<file path="src/rtl/clk_meter_pkg.sv">
// -----------------------------------------------------------------------------
// clk_meter_pkg
// Shared definitions for the clock/pulse-train meter:
//   - default counter width and stop-detection timeout (also used by the
//     board-level divider instantiations so both ends agree)
//   - FSM state encoding
// -----------------------------------------------------------------------------
package clk_meter_pkg;

    localparam int unsigned CLK_METER_WIDTH   = 32;
    localparam int unsigned CLK_METER_TIMEOUT = 200_000_000;

    typedef enum logic [0:0] {
        IDLE    = 1'b0,
        MEASURE = 1'b1
    } meter_state_e;

endpackage

</file>
<file path="src/rtl/sync_edge.sv">
// -----------------------------------------------------------------------------
// sync_edge
// Brings an asynchronous level into the clk domain through a 2-FF
// synchronizer, then compares it with a one-cycle delayed copy to produce
// single-cycle rise/fall strobes. Reusable for button inputs.
// Ports:
//   clk    - system clock
//   rst_n  - asynchronous active-low reset (all stages to 0)
//   srst   - synchronous soft reset (all stages to 0)
//   sig_in - asynchronous input level
//   rise   - high for one cycle after the synchronized level goes 0->1
//   fall   - high for one cycle after the synchronized level goes 1->0
// -----------------------------------------------------------------------------
module sync_edge
    import clk_meter_pkg::*;
(
    input  logic clk,
    input  logic rst_n,
    input  logic srst,
    input  logic sig_in,
    output logic rise,
    output logic fall
);

    logic meta_r;
    logic sync_r;
    logic dly_r;

    // Synchronizer chain followed by the edge-detect delay stage
    always_ff @(posedge clk or negedge rst_n) begin
        if (!rst_n) begin
            meta_r <= 1'b0;
            sync_r <= 1'b0;
            dly_r  <= 1'b0;
        end else if (srst) begin
            meta_r <= 1'b0;
            sync_r <= 1'b0;
            dly_r  <= 1'b0;
        end else begin
            meta_r <= sig_in;
            sync_r <= meta_r;
            dly_r  <= sync_r;
        end
    end

    assign rise = sync_r & ~dly_r;
    assign fall = ~sync_r & dly_r;

endmodule

</file>
<file path="src/rtl/clk_meter.sv">
// -----------------------------------------------------------------------------
// clk_meter
// Measures period and high time of a slow external square wave in clk cycles.
// The first rising edge after reset/enable/timeout only arms the counter;
// every later rising edge publishes the cycle just completed.
// Parameters:
//   WIDTH   - counter and result width
//   TIMEOUT - cycles without a rising edge before the input counts as stopped
//             (2 <= TIMEOUT < 2**WIDTH, so the counter never wraps)
// Ports:
//   clk, rst_n - system clock, asynchronous active-low reset
//   en         - synchronous measurement enable
//   sig_in     - asynchronous signal under measurement
//   period     - cycles between the last two rising edges
//   high_time  - cycles the signal was high within that period
//   valid      - one-cycle strobe when period/high_time update
//   timeout    - sticky stop flag, cleared by the next valid
// -----------------------------------------------------------------------------
module clk_meter
    import clk_meter_pkg::*;
#(
    parameter int unsigned WIDTH   = CLK_METER_WIDTH,
    parameter int unsigned TIMEOUT = CLK_METER_TIMEOUT
) (
    input  logic             clk,
    input  logic             rst_n,
    input  logic             en,
    input  logic             sig_in,
    output logic [WIDTH-1:0] period,
    output logic [WIDTH-1:0] high_time,
    output logic             valid,
    output logic             timeout
);

    localparam logic [WIDTH-1:0] TIMEOUT_C = WIDTH'(TIMEOUT);
    localparam logic [WIDTH-1:0] ONE_C     = WIDTH'(1);
    localparam logic [WIDTH-1:0] ZERO_C    = {WIDTH{1'b0}};

    logic             rise_s;
    logic             fall_s;
    meter_state_e     state_r;
    logic [WIDTH-1:0] cnt_r;
    logic [WIDTH-1:0] hi_lat_r;
    logic [WIDTH-1:0] period_r;
    logic [WIDTH-1:0] high_time_r;
    logic             valid_r;
    logic             timeout_r;

    // The synchronizer keeps running regardless of en; no soft reset needed here
    sync_edge u_sync_edge (
        .clk    (clk),
        .rst_n  (rst_n),
        .srst   (1'b0),
        .sig_in (sig_in),
        .rise   (rise_s),
        .fall   (fall_s)
    );

    // Measurement FSM, cycle counter, high-time latch and result registers
    always_ff @(posedge clk or negedge rst_n) begin
        if (!rst_n) begin
            state_r     <= IDLE;
            cnt_r       <= ZERO_C;
            hi_lat_r    <= ZERO_C;
            period_r    <= ZERO_C;
            high_time_r <= ZERO_C;
            valid_r     <= 1'b0;
            timeout_r   <= 1'b0;
        end else begin
            valid_r <= 1'b0;
            if (!en) begin
                // Disabling discards the partial period but keeps published results
                state_r  <= IDLE;
                cnt_r    <= ZERO_C;
                hi_lat_r <= ZERO_C;
            end else begin
                case (state_r)
                    IDLE: begin
                        cnt_r <= ZERO_C;
                        if (rise_s) begin
                            // Arming edge: start counting, publish nothing yet
                            cnt_r   <= ONE_C;
                            state_r <= MEASURE;
                        end
                    end
                    MEASURE: begin
                        cnt_r <= cnt_r + ONE_C;
                        if (fall_s) begin
                            hi_lat_r <= cnt_r;
                        end
                        // A rise landing on the timeout cycle is a legal period
                        if (rise_s) begin
                            period_r    <= cnt_r;
                            high_time_r <= hi_lat_r;
                            valid_r     <= 1'b1;
                            timeout_r   <= 1'b0;
                            cnt_r       <= ONE_C;
                        end else if (cnt_r == TIMEOUT_C) begin
                            period_r    <= ZERO_C;
                            high_time_r <= ZERO_C;
                            timeout_r   <= 1'b1;
                            cnt_r       <= ZERO_C;
                            state_r     <= IDLE;
                        end
                    end
                    default: begin
                        state_r <= IDLE;
                        cnt_r   <= ZERO_C;
                    end
                endcase
            end
        end
    end

    assign period    = period_r;
    assign high_time = high_time_r;
    assign valid     = valid_r;
    assign timeout   = timeout_r;

endmodule

</file>
<file path="config.mk">
export PLATFORM = ihp-sg13g2
export DESIGN_NAME = clk_meter
export DESIGN_NICKNAME = d
export VERILOG_FILES = /design/src/rtl/clk_meter_pkg.sv /design/src/rtl/sync_edge.sv /design/src/rtl/clk_meter.sv
export SDC_FILE = /design/constraint.sdc
export NUM_CORES = 1
export LEC_CHECK = 0
export BUFFER_PORTS_ARGS = -buffer_cell sg13g2_buf_2
export CORE_UTILIZATION = 50
export CTS_CLUSTER_SIZE = 6
export DETAILED_ROUTE_END_ITERATION = 8
export PLACE_DENSITY_LB_ADDON = 0.05
export SLEW_MARGIN = 10
export SYNTH_ARGS = -nofsm -noshare
export SYNTH_HDL_FRONTEND = slang
export SYNTH_HIERARCHICAL = 1
export SYNTH_SLANG_ARGS = --single-unit
</file>
<file path="constraint.sdc">
create_clock -name clk -period 1.82 [get_ports clk]
set_clock_uncertainty 0.1 [all_clocks]
set_input_delay 0.364 -clock clk [delete_from_list [all_inputs] [get_ports clk]]
set_output_delay 0.364 -clock clk [all_outputs]
set_load 0.05 [all_outputs]
</file>
Word-level counts from Yosys, hierarchy flattened
Cells that the tools add are included.

storage, ports and cells
  bits in registers = 134
  latch bits = 0
  RAM bits = 0
  ROM bits = 0
  input port bits = 4
  output and inout port bits = 66
  memories = 0

operators by class
  add/subtract/negate cells = 1
  multiply operators = 0
  divide/modulo/power cells = 0
  magnitude comparators = 0
  equality and inequality tests = 3
  shift operators = 0
  mux-type cells = 20
  bitwise operators = 5
  reduce and logical (&&, ||, !) cells = 3

operators with widths
  cell                   count
  $mux 32                9
  $pmux 32 s2            1
  $add 32x1->32 const B  1
  $eq 32x28->1 const B   1
  $mux 1                 9
  $ne 2x1->1 const B     2
  $not 1->1              3
  $reduce_and 3->1       1
  $and 1x1->1            2
  $pmux 1 s2             1
  $reduce_and 2->1       1
  $reduce_bool 2->1      1

Longest topological paths before layout
Gate-level depths: netlist of the first run.

  depth in word-level cells = 5
  mapped depth = 8
  depth with buffers taken out = 5

Hierarchy
The synthesis of the first run kept the hierarchy.

by module, submodules not included
  module     instances  cells an instance  area each (µm²)  seq. area each (µm²)
  clk_meter  1          602                10817.5          6417.5
  sync_edge  1          8                  203.2            147.0

Worst setup path after synthesis of the first run
No wires, ideal clock.

  path type = input-to-reg
  start = in en
  end = reg high_time_r[14], in the netlist high_time[14]
  library setup time = 127 ps
  data arrival time = 1083 ps
  data required time = 1593 ps
  slack = 510 ps
  stages on the path = 8
  path through = and2_1 buf_1 and2_1 buf_1 buf_2 buf_1 a22oi_1 o21ai_1

between the ends
  longest elaborated chain between the ends = 1

RTL lines
  what                               RTL line         source
  start: declaration                 clk_meter.sv:27  input logic en,
  $reduce_and 3->1 (no source line)  --
  end signal: assignment             clk_meter.sv:94  high_time_r <= hi_lat_r;
  end: declaration                   clk_meter.sv:45  logic [WIDTH-1:0] high_time_r;

Every way passes these cells.
A chain may end at the register's enable or synchronous reset.

Worst setup path in the final report of the first run
  start = reg cnt_r[1]
  end = reg cnt_r[29]

between the ends
  longest elaborated chain between the ends = 5

RTL lines
  what                                                  RTL line                          source
  start: declaration                                    clk_meter.sv:42                   logic [WIDTH-1:0] cnt_r;
  start signal: assignment                              clk_meter.sv:87                   cnt_r <= cnt_r + ONE_C;
  $add 32x1->32 / $eq 32x28->1 (equally long branches)  clk_meter.sv:87, clk_meter.sv:98
  $mux 32 *                                             clk_meter.sv:98                   end else if (cnt_r == TIMEOUT_C) begin
  $mux 32 *                                             clk_meter.sv:92                   if (rise_s) begin
  $pmux 32 s2 *                                         clk_meter.sv:77                   case (state_r)
  $mux 32 *                                             clk_meter.sv:71                   if (!en) begin

Every way passes the cells marked *; elsewhere a longest branch is shown, timed or not.

==> impl_metrics.py, run 1 <==
metrics = {
    "grt": {
        "grt_usage_pct": 8.793,
        "grt_pass1_vias": 4914,
        "antenna_found_initial": 0,
        "grt_max_degree": 17,
        "grt_pass1_wl_um": 33780,
        "gr-total-overflow": 0,
    },
    "clock_tree": {
        "clockBufferDepth": 3,
        "cts_made_buffers": 49,
        "ctsResizeCount": 0,
        "worst_setup_hold_path_clk_slew_ps": 30,
        "postCtsSetupBuffers": 0,
        "root_buffer": "buf_8",
        "clock_sinks": 134,
        "insertion_delay_ps": 370,
        "cts_hold_buffers": 0,
        "htreeDepth": 5,
        "cts_tree": "built",
    },
    "power": {
        "power_leakage_nw": 595.2,
        "power_density_mw_per_mm2": 581.9,
        "p_comb_share_pct": 2.2,
        "p_int_mw": 6.469,
        "clock_power_share_pct": 48.0,
        "sw_frac_of_total_pct": 15.55,
        "p_switching_mw": 1.191,
        "irDropWorstVdd_uv": 9785,
        "power_frac_seq_pct": 49.8,
    },
    "floorplanning": {
        "core_area_mm2": 0.02124,
        "die_w_um": 183.5,
        "die_area_mm2": 0.03367,
        "start_util_pct": 51.91,
        "rows": 38,
        "io_pins": 70,
        "taps": 0,
        "die_h_um": 183.5,
    },
    "setup_path": {
        "path_max_fanout": 8,
        "critical-path-max-stage-delay_ps": 300,
        "cp.required_ps": 1950,
        "critPathLaunchType": "flip-flop",
        "crit_arrival_ps": 1710,
        "worstSetupPathType": "flip-flop to flip-flop",
        "crit_slowest_cell": "dfrbpq_1",
        "crit_path_end_kind": "flip-flop",
        "critPathMostFrequentCell": "nand4_1",
        "critical-path-top-delay-family": "simple AND/OR/NAND/NOR gates",
        "path_cells": "nand4_1 -> nor4_1 -> nand4_1 -> buf_1 -> or3_1 -> a21oi_1",
        "crit_buf_inv": 1,
    },
    "logic_synthesis": {
        "yosys_most_used_dff": "dfrbpq_1",
        "yosysWarnings": 4,
        "synth_area_mm2": 0.01102,
        "synth.most_common_cell": "dfrbpq_1",
        "ys_seq_elements": 134,
        "yosysTopAreaCell": "dfrbpq_1",
        "yosysUniqueCellTypes": 27,
        "yosysTopAreaCellShare_pct": 59.57,
        "syn_avg_cell_area_um2": 18.07,
        "syn_inst": 610,
        "yosys-top-cells-area": "dfrbpq_1 60%, a22oi_1 9.5%, o21ai_1 5.8%",
        "synth_seq_area_share_pct": 59.57,
        "synth_common_cells": "134 x dfrbpq_1, 100 x inv_1, 96 x a22oi_1",
    },
    "timing": {
        "min_period_ps": 1571,
        "period_share_pct": 86.31,
        "setup_slack_ps": 249.2,
        "tightest_slew_ps": 282.2,
        "fin_tns_setup_ps": 0,
        "hold_viol": 0,
        "finalMaxSlewViolations": 0,
        "drv_fanout": 1,
        "slew_headroom_pct": 88.75,
        "fmax_mhz": 636.6,
        "setup_viol": 0,
        "rsz0062_at_grt": "false",
    },
    "finish": {
        "final_cells": 757,
        "drive_above_1_share_pct": 19.29,
        "fin_util_pct": 62.00,
        "diodes": 0,
        "area_delta_synth_final_pct": 19.42,
        "num-fill-cells": 1069,
        "multi_input_area_mm2": 0.003177,
        "fin_nets": 757,
        "regArea_mm2": 0.006565,
        "fin_area_mm2": 0.01317,
    },
    "drt": {
        "drt_iter0_drc": 287,
        "vias": 4772,
        "wl_metal2_um": 12200,
        "drt-total-wl_um": 21730,
        "dr.pass1.iters": 4,
        "drt-wirelength-per-cell_um": 28.70,
        "post-route-drc-count": 0,
        "metal4WireLength_um": 369,
        "wl_metal3_um": 9159,
        "ant_nets": 0,
        "vias_per_cell": 6.304,
    },
    "min_path": {
        "hold_class": "primary input to flip-flop",
    },
    "placement": {
        "gp_congestion": 0.4781,
        "dp.cells": 702,
        "io_buffers": 69,
        "place_ws_ps": 278.8,
        "place_area_mm2": 0.01163,
        "hpwl_um": 15840,
    },
    "outcome": {
        "status": "finished, violations left",
        "violations": "fanout limit",
    },
    "flow_run": {
        "maxCapViolCount": 0,
    },
}
[layout by cell type, fill, tap and decap left out, drive strengths merged]
cell / netlist / routed
dfrbpq: 134 / 134
or2: 3 / 3
buf: 64 / 203
nand4: 12 / 12
nor4: 12 / 12
nand2: 16 / 16
nand3: 9 / 9
nand2b: 3 / 3
xor2: 12 / 12
xnor2: 15 / 15
o21ai: 70 / 70
and4: 3 / 3
a22oi: 96 / 96
nor2: 32 / 32
tielo: 1 / 3
inv: 100 / 106
nor3: 6 / 6
nor2b: 7 / 7
a21oi: 6 / 6
and2: 5 / 5
or3: 4 / 4
[metrics by stage]
step	power, mW	hold slack, ps
3_5_place_dp	4.012	170.9
4_1_cts	7.686	35.97
2_1_floorplan	3.938	146.4
3_3_place_gp	4.009	169.3
5_1_grt	7.847	30.54
6_report	7.660	53.07
[cell families after synthesis]
family                    share of synthesized area, %
xor gates and xnor gates                         3.556
buffers and inverters                            11.57
DFF                                              59.57
and+or+nand+nor                                  9.532
AOI/OAI and AO/OA                                15.71
other                                          0.06585
[power groups by stage]
stage          clock network [mW]  registers [mW]  logic (mW)
2_1_floorplan                   0            3.86      0.0758
6_report                     3.68            3.82       0.169
4_1_cts                      3.70            3.82       0.169
3_5_place_dp                    0            3.84       0.169
3_3_place_gp                    0            3.84       0.167
5_1_grt                      3.85            3.82       0.185
[layer usage]
layer   part of all wire, %  global-route usage, %  vias to the layer above
Metal4                  1.7                      0                        0
Metal5                    0                      0                        -
Metal3                   42                  13.26                       77
Metal2                   56                  22.97                     2230
Metal1                    -                      -                     2465
[layout make-up]
cell class / instances / area share [%]
multi-input cells: 311 / 24.13
repair buffers: 154 / 10.03
inverters: 100 / 4.135
clock inverters: 6 / 0.2481
clock buffers: 49 / 11.43
flip-flops and latches: 134 / 49.86
tie cells: 3 / 0.1654
[sequential cells by signal, indices dropped and copies added, names as in the netlist]
| name | cells |
|---|---|
| cnt_r | 32 |
| hi_lat_r | 32 |
| high_time | 32 |
| timeout | 1 |
| u_sync_edge/meta_r | 1 |
| state_r | 1 |
| u_sync_edge/sync_r | 1 |
| u_sync_edge/dly_r | 1 |
| period | 32 |
| valid | 1 |
[path summary, 6_finish.rpt]
path                                     from                  to  slack, ps  cells after the start
setup / recovery                     cnt_r[1]           cnt_r[29]        250                      6
min in group asynchronous               rst_n             state_r        160                      1
hold reg to reg            u_sync_edge/meta_r  u_sync_edge/sync_r        170                      1
max in group asynchronous               rst_n           period[8]        920                      3
setup reg to reg                     cnt_r[1]           cnt_r[29]        250                      6
hold / removal                         sig_in  u_sync_edge/meta_r         50                      2
(Power assumes the default switching activity.)
==> inputs of run 2 (changes only) <==
- ABC_AREA: not set -> 1
==> impl_metrics.py, run 2 <==
metrics = {
    "drt": {
        "drt_iter0_drc": 162,
        "post-route-drc-count": 0,
        "dr.pass1.iters": 4,
        "drt-wirelength-per-cell_um": 23.94,
        "vias_per_cell": 5.679,
        "drt-total-wl_um": 18440,
        "ant_nets": 0,
        "vias": 4373,
    },
    "outcome": {
        "violations": "fanout limit, setup timing",
        "status": "finished, violations left",
    },
    "min_path": {
        "hold_class": "primary input to flip-flop",
    },
    "finish": {
        "fin_nets": 769,
        "diodes": 0,
        "mostFrequentLayoutCell": "dfrbpq_1",
        "drive_above_1_share_pct": 22.86,
        "final_cell_mix": "131 x dfrbpq_1, 110 x nand2_1, 103 x o21ai_1",
        "area_delta_synth_final_pct": 29.69,
        "fin_util_pct": 67.31,
    },
    "setup_path": {
        "cp.required_ps": 1970,
        "path_cells": "nand2_2 -> nor3_2 -> nand4_1 -> buf_2 -> nor3_2 -> nand4_1 -> nor3_2 -> buf_2 -> nand2_2 -> nor2_2 -> nand2_2 -> nor2_2 -> nand2_2 -> nor3_2 -> nand3_1 -> inv_1 -> nand2_2 -> and2_1",
        "endpoint": "cnt_r[25]",
        "worstSetupPathType": "flip-flop to flip-flop",
        "r2r-start": "cnt_r[0]",
        "cp-startpoint": "cnt_r[0]",
        "critPathLaunchType": "flip-flop",
        "r2r_cells": 18,
        "critPathMostFrequentCell": "nand2_2",
        "crit_path_end_kind": "flip-flop",
        "crit_slowest_cell": "dfrbpq_2",
        "critical-path-top-delay-family": "simple AND/OR/NAND/NOR gates",
        "crit_cells": 18,
        "r2r_slack_ps": -230,
        "path_max_fanout": 2,
        "critical-path-max-stage-delay_ps": 190,
        "rr_endpoint": "cnt_r[25]",
        "crit_buf_inv": 3,
        "crit_arrival_ps": 2200,
    },
    "placement": {
        "place_ws_ps": -215.7,
        "gp_congestion": 0.4872,
        "hpwl_um": 13400,
        "io_buffers": 69,
    },
    "power": {
        "irDropWorstVdd_uv": 8252,
        "power_leakage_nw": 475.7,
        "power_mw": 7.782,
        "power_density_mw_per_mm2": 606.1,
    },
    "logic_synthesis": {
        "yosysWarnings": 4,
        "yosysTopAreaCell": "dfrbpq_1",
        "synth_area_mm2": 0.009899,
        "yosysUniqueCellTypes": 23,
        "syn_inst": 559,
        "ys_seq_elements": 134,
        "yosysTopAreaCellShare_pct": 66.31,
        "yosys-top-cells-area": "dfrbpq_1 66%, o21ai_1 9.4%, nand2_1 8.4%",
        "syn_avg_cell_area_um2": 17.71,
        "synth_common_cells": "134 x dfrbpq_1, 114 x nand2_1, 103 x o21ai_1",
        "synth.most_common_cell": "dfrbpq_1",
        "yosys_most_used_dff": "dfrbpq_1",
        "synth_seq_area_share_pct": 66.31,
    },
    "floorplanning": {
        "die_w_um": 175.7,
        "die_area_mm2": 0.03087,
        "core_area_mm2": 0.01907,
        "io_pins": 70,
        "rows": 36,
        "taps": 0,
        "die_h_um": 175.7,
        "start_util_pct": 51.90,
    },
    "clock_tree": {
        "htreeDepth": 5,
        "cts_made_buffers": 49,
        "worst_setup_hold_path_clk_slew_ps": 20,
        "insertion_delay_ps": 370,
        "root_buffer": "buf_8",
        "cts_hold_buffers": 0,
        "clock_sinks": 134,
        "clockBufferDepth": 3,
        "cts_tree": "built",
    },
    "timing": {
        "hold_viol": 0,
        "min_period_ps": 2047,
        "setup_viol": 12,
        "finalMaxSlewViolations": 0,
        "slew_headroom_pct": 87.17,
        "fin_tns_setup_ps": -1675,
        "setup_slack_ps": -226.7,
        "period_share_pct": 112.5,
        "tightest_slew_ps": 321.7,
        "drv_fanout": 1,
        "hold-worst-slack_ps": 41.75,
        "rsz0062_at_grt": "true",
        "fmax_mhz": 488.6,
    },
    "grt": {
        "grt_max_degree": 17,
        "grt_pass1_vias": 4651,
        "grt_pass1_wl_um": 29600,
        "grt_usage_pct": 8.342,
        "antenna_found_initial": 0,
        "gr-total-overflow": 0,
    },
    "flow_run": {
        "maxCapViolCount": 0,
    },
}
-- run 2: cell families after synthesis --
| logic type | after synthesis | synth area share (%) |
|---|---|---|
| AOI/OAI and AO/OA | 111 | 10.19 |
| buffers and inverters | 107 | 6.433 |
| DFF | 134 | 66.31 |
| other | 1 | 0.07331 |
| and+or+nand+nor | 206 | 16.99 |
-- run 2: area by class of cell --
type                            instances  area, um2
Sequential cell                       134       6570
Fill cell                             931       6234
Inverter                               87      495.3
Tie cell                                3      21.77
Clock buffer                           50       1511
Multi-Input combinational cell        317       2763
Clock inverter                          6      32.66
Timing Repair Buffer                  173       1444
-- run 2: how the worst min path moves through the flow --
stage	start	end	slack, ps	depth (start not counted)
final	sig_in	u_sync_edge/meta_r	40	3
after global routing	sig_in	u_sync_edge/meta_r	20	3
after CTS	sig_in	u_sync_edge/meta_r	30	3
after detailed placement	u_sync_edge/meta_r	u_sync_edge/sync_r	140	2
after global placement	u_sync_edge/meta_r	u_sync_edge/sync_r	140	2
after floorplan	u_sync_edge/meta_r	u_sync_edge/sync_r	140	2
-- run 2: worst reg2reg max path: cells and delay by family, from the launching register on --
family / cells / stage delay [ps]
flops: 1 / 190
simple gates: 15 / 1350
buf+inv: 3 / 300
-- run 2: through the flow --
stage                     cell area (um2)  std cells
after floorplan                      9923        561
after global placement              11130        702
after detailed placement            11130        702
after CTS                           12810        772
after global routing                12840        770
final                               12840        770
-- run 2: power breakdown --
group	switching [mW]	internal, mW
clock network	1.06	2.62
logic	0.0773	0.0239
registers	0.00407	4.00
total	1.14	6.64
-- run 2: metal layers --
layer | track usage, % | up-vias | wire, um
Metal1 | - | 2329 | -
Metal2 | 21.17 | 1977 | 9816
Metal3 | 13.09 | 67 | 8195
Metal4 | 0 | 0 | 422
Metal5 | 0 | - | 0
-- run 2: timing repair --
action | in CTS | in global routing
setup buffers | 15 | 9
pin swaps | 2 | 7
gates resized for setup | 9 | 11
setup endpoints to repair | 11 | 36
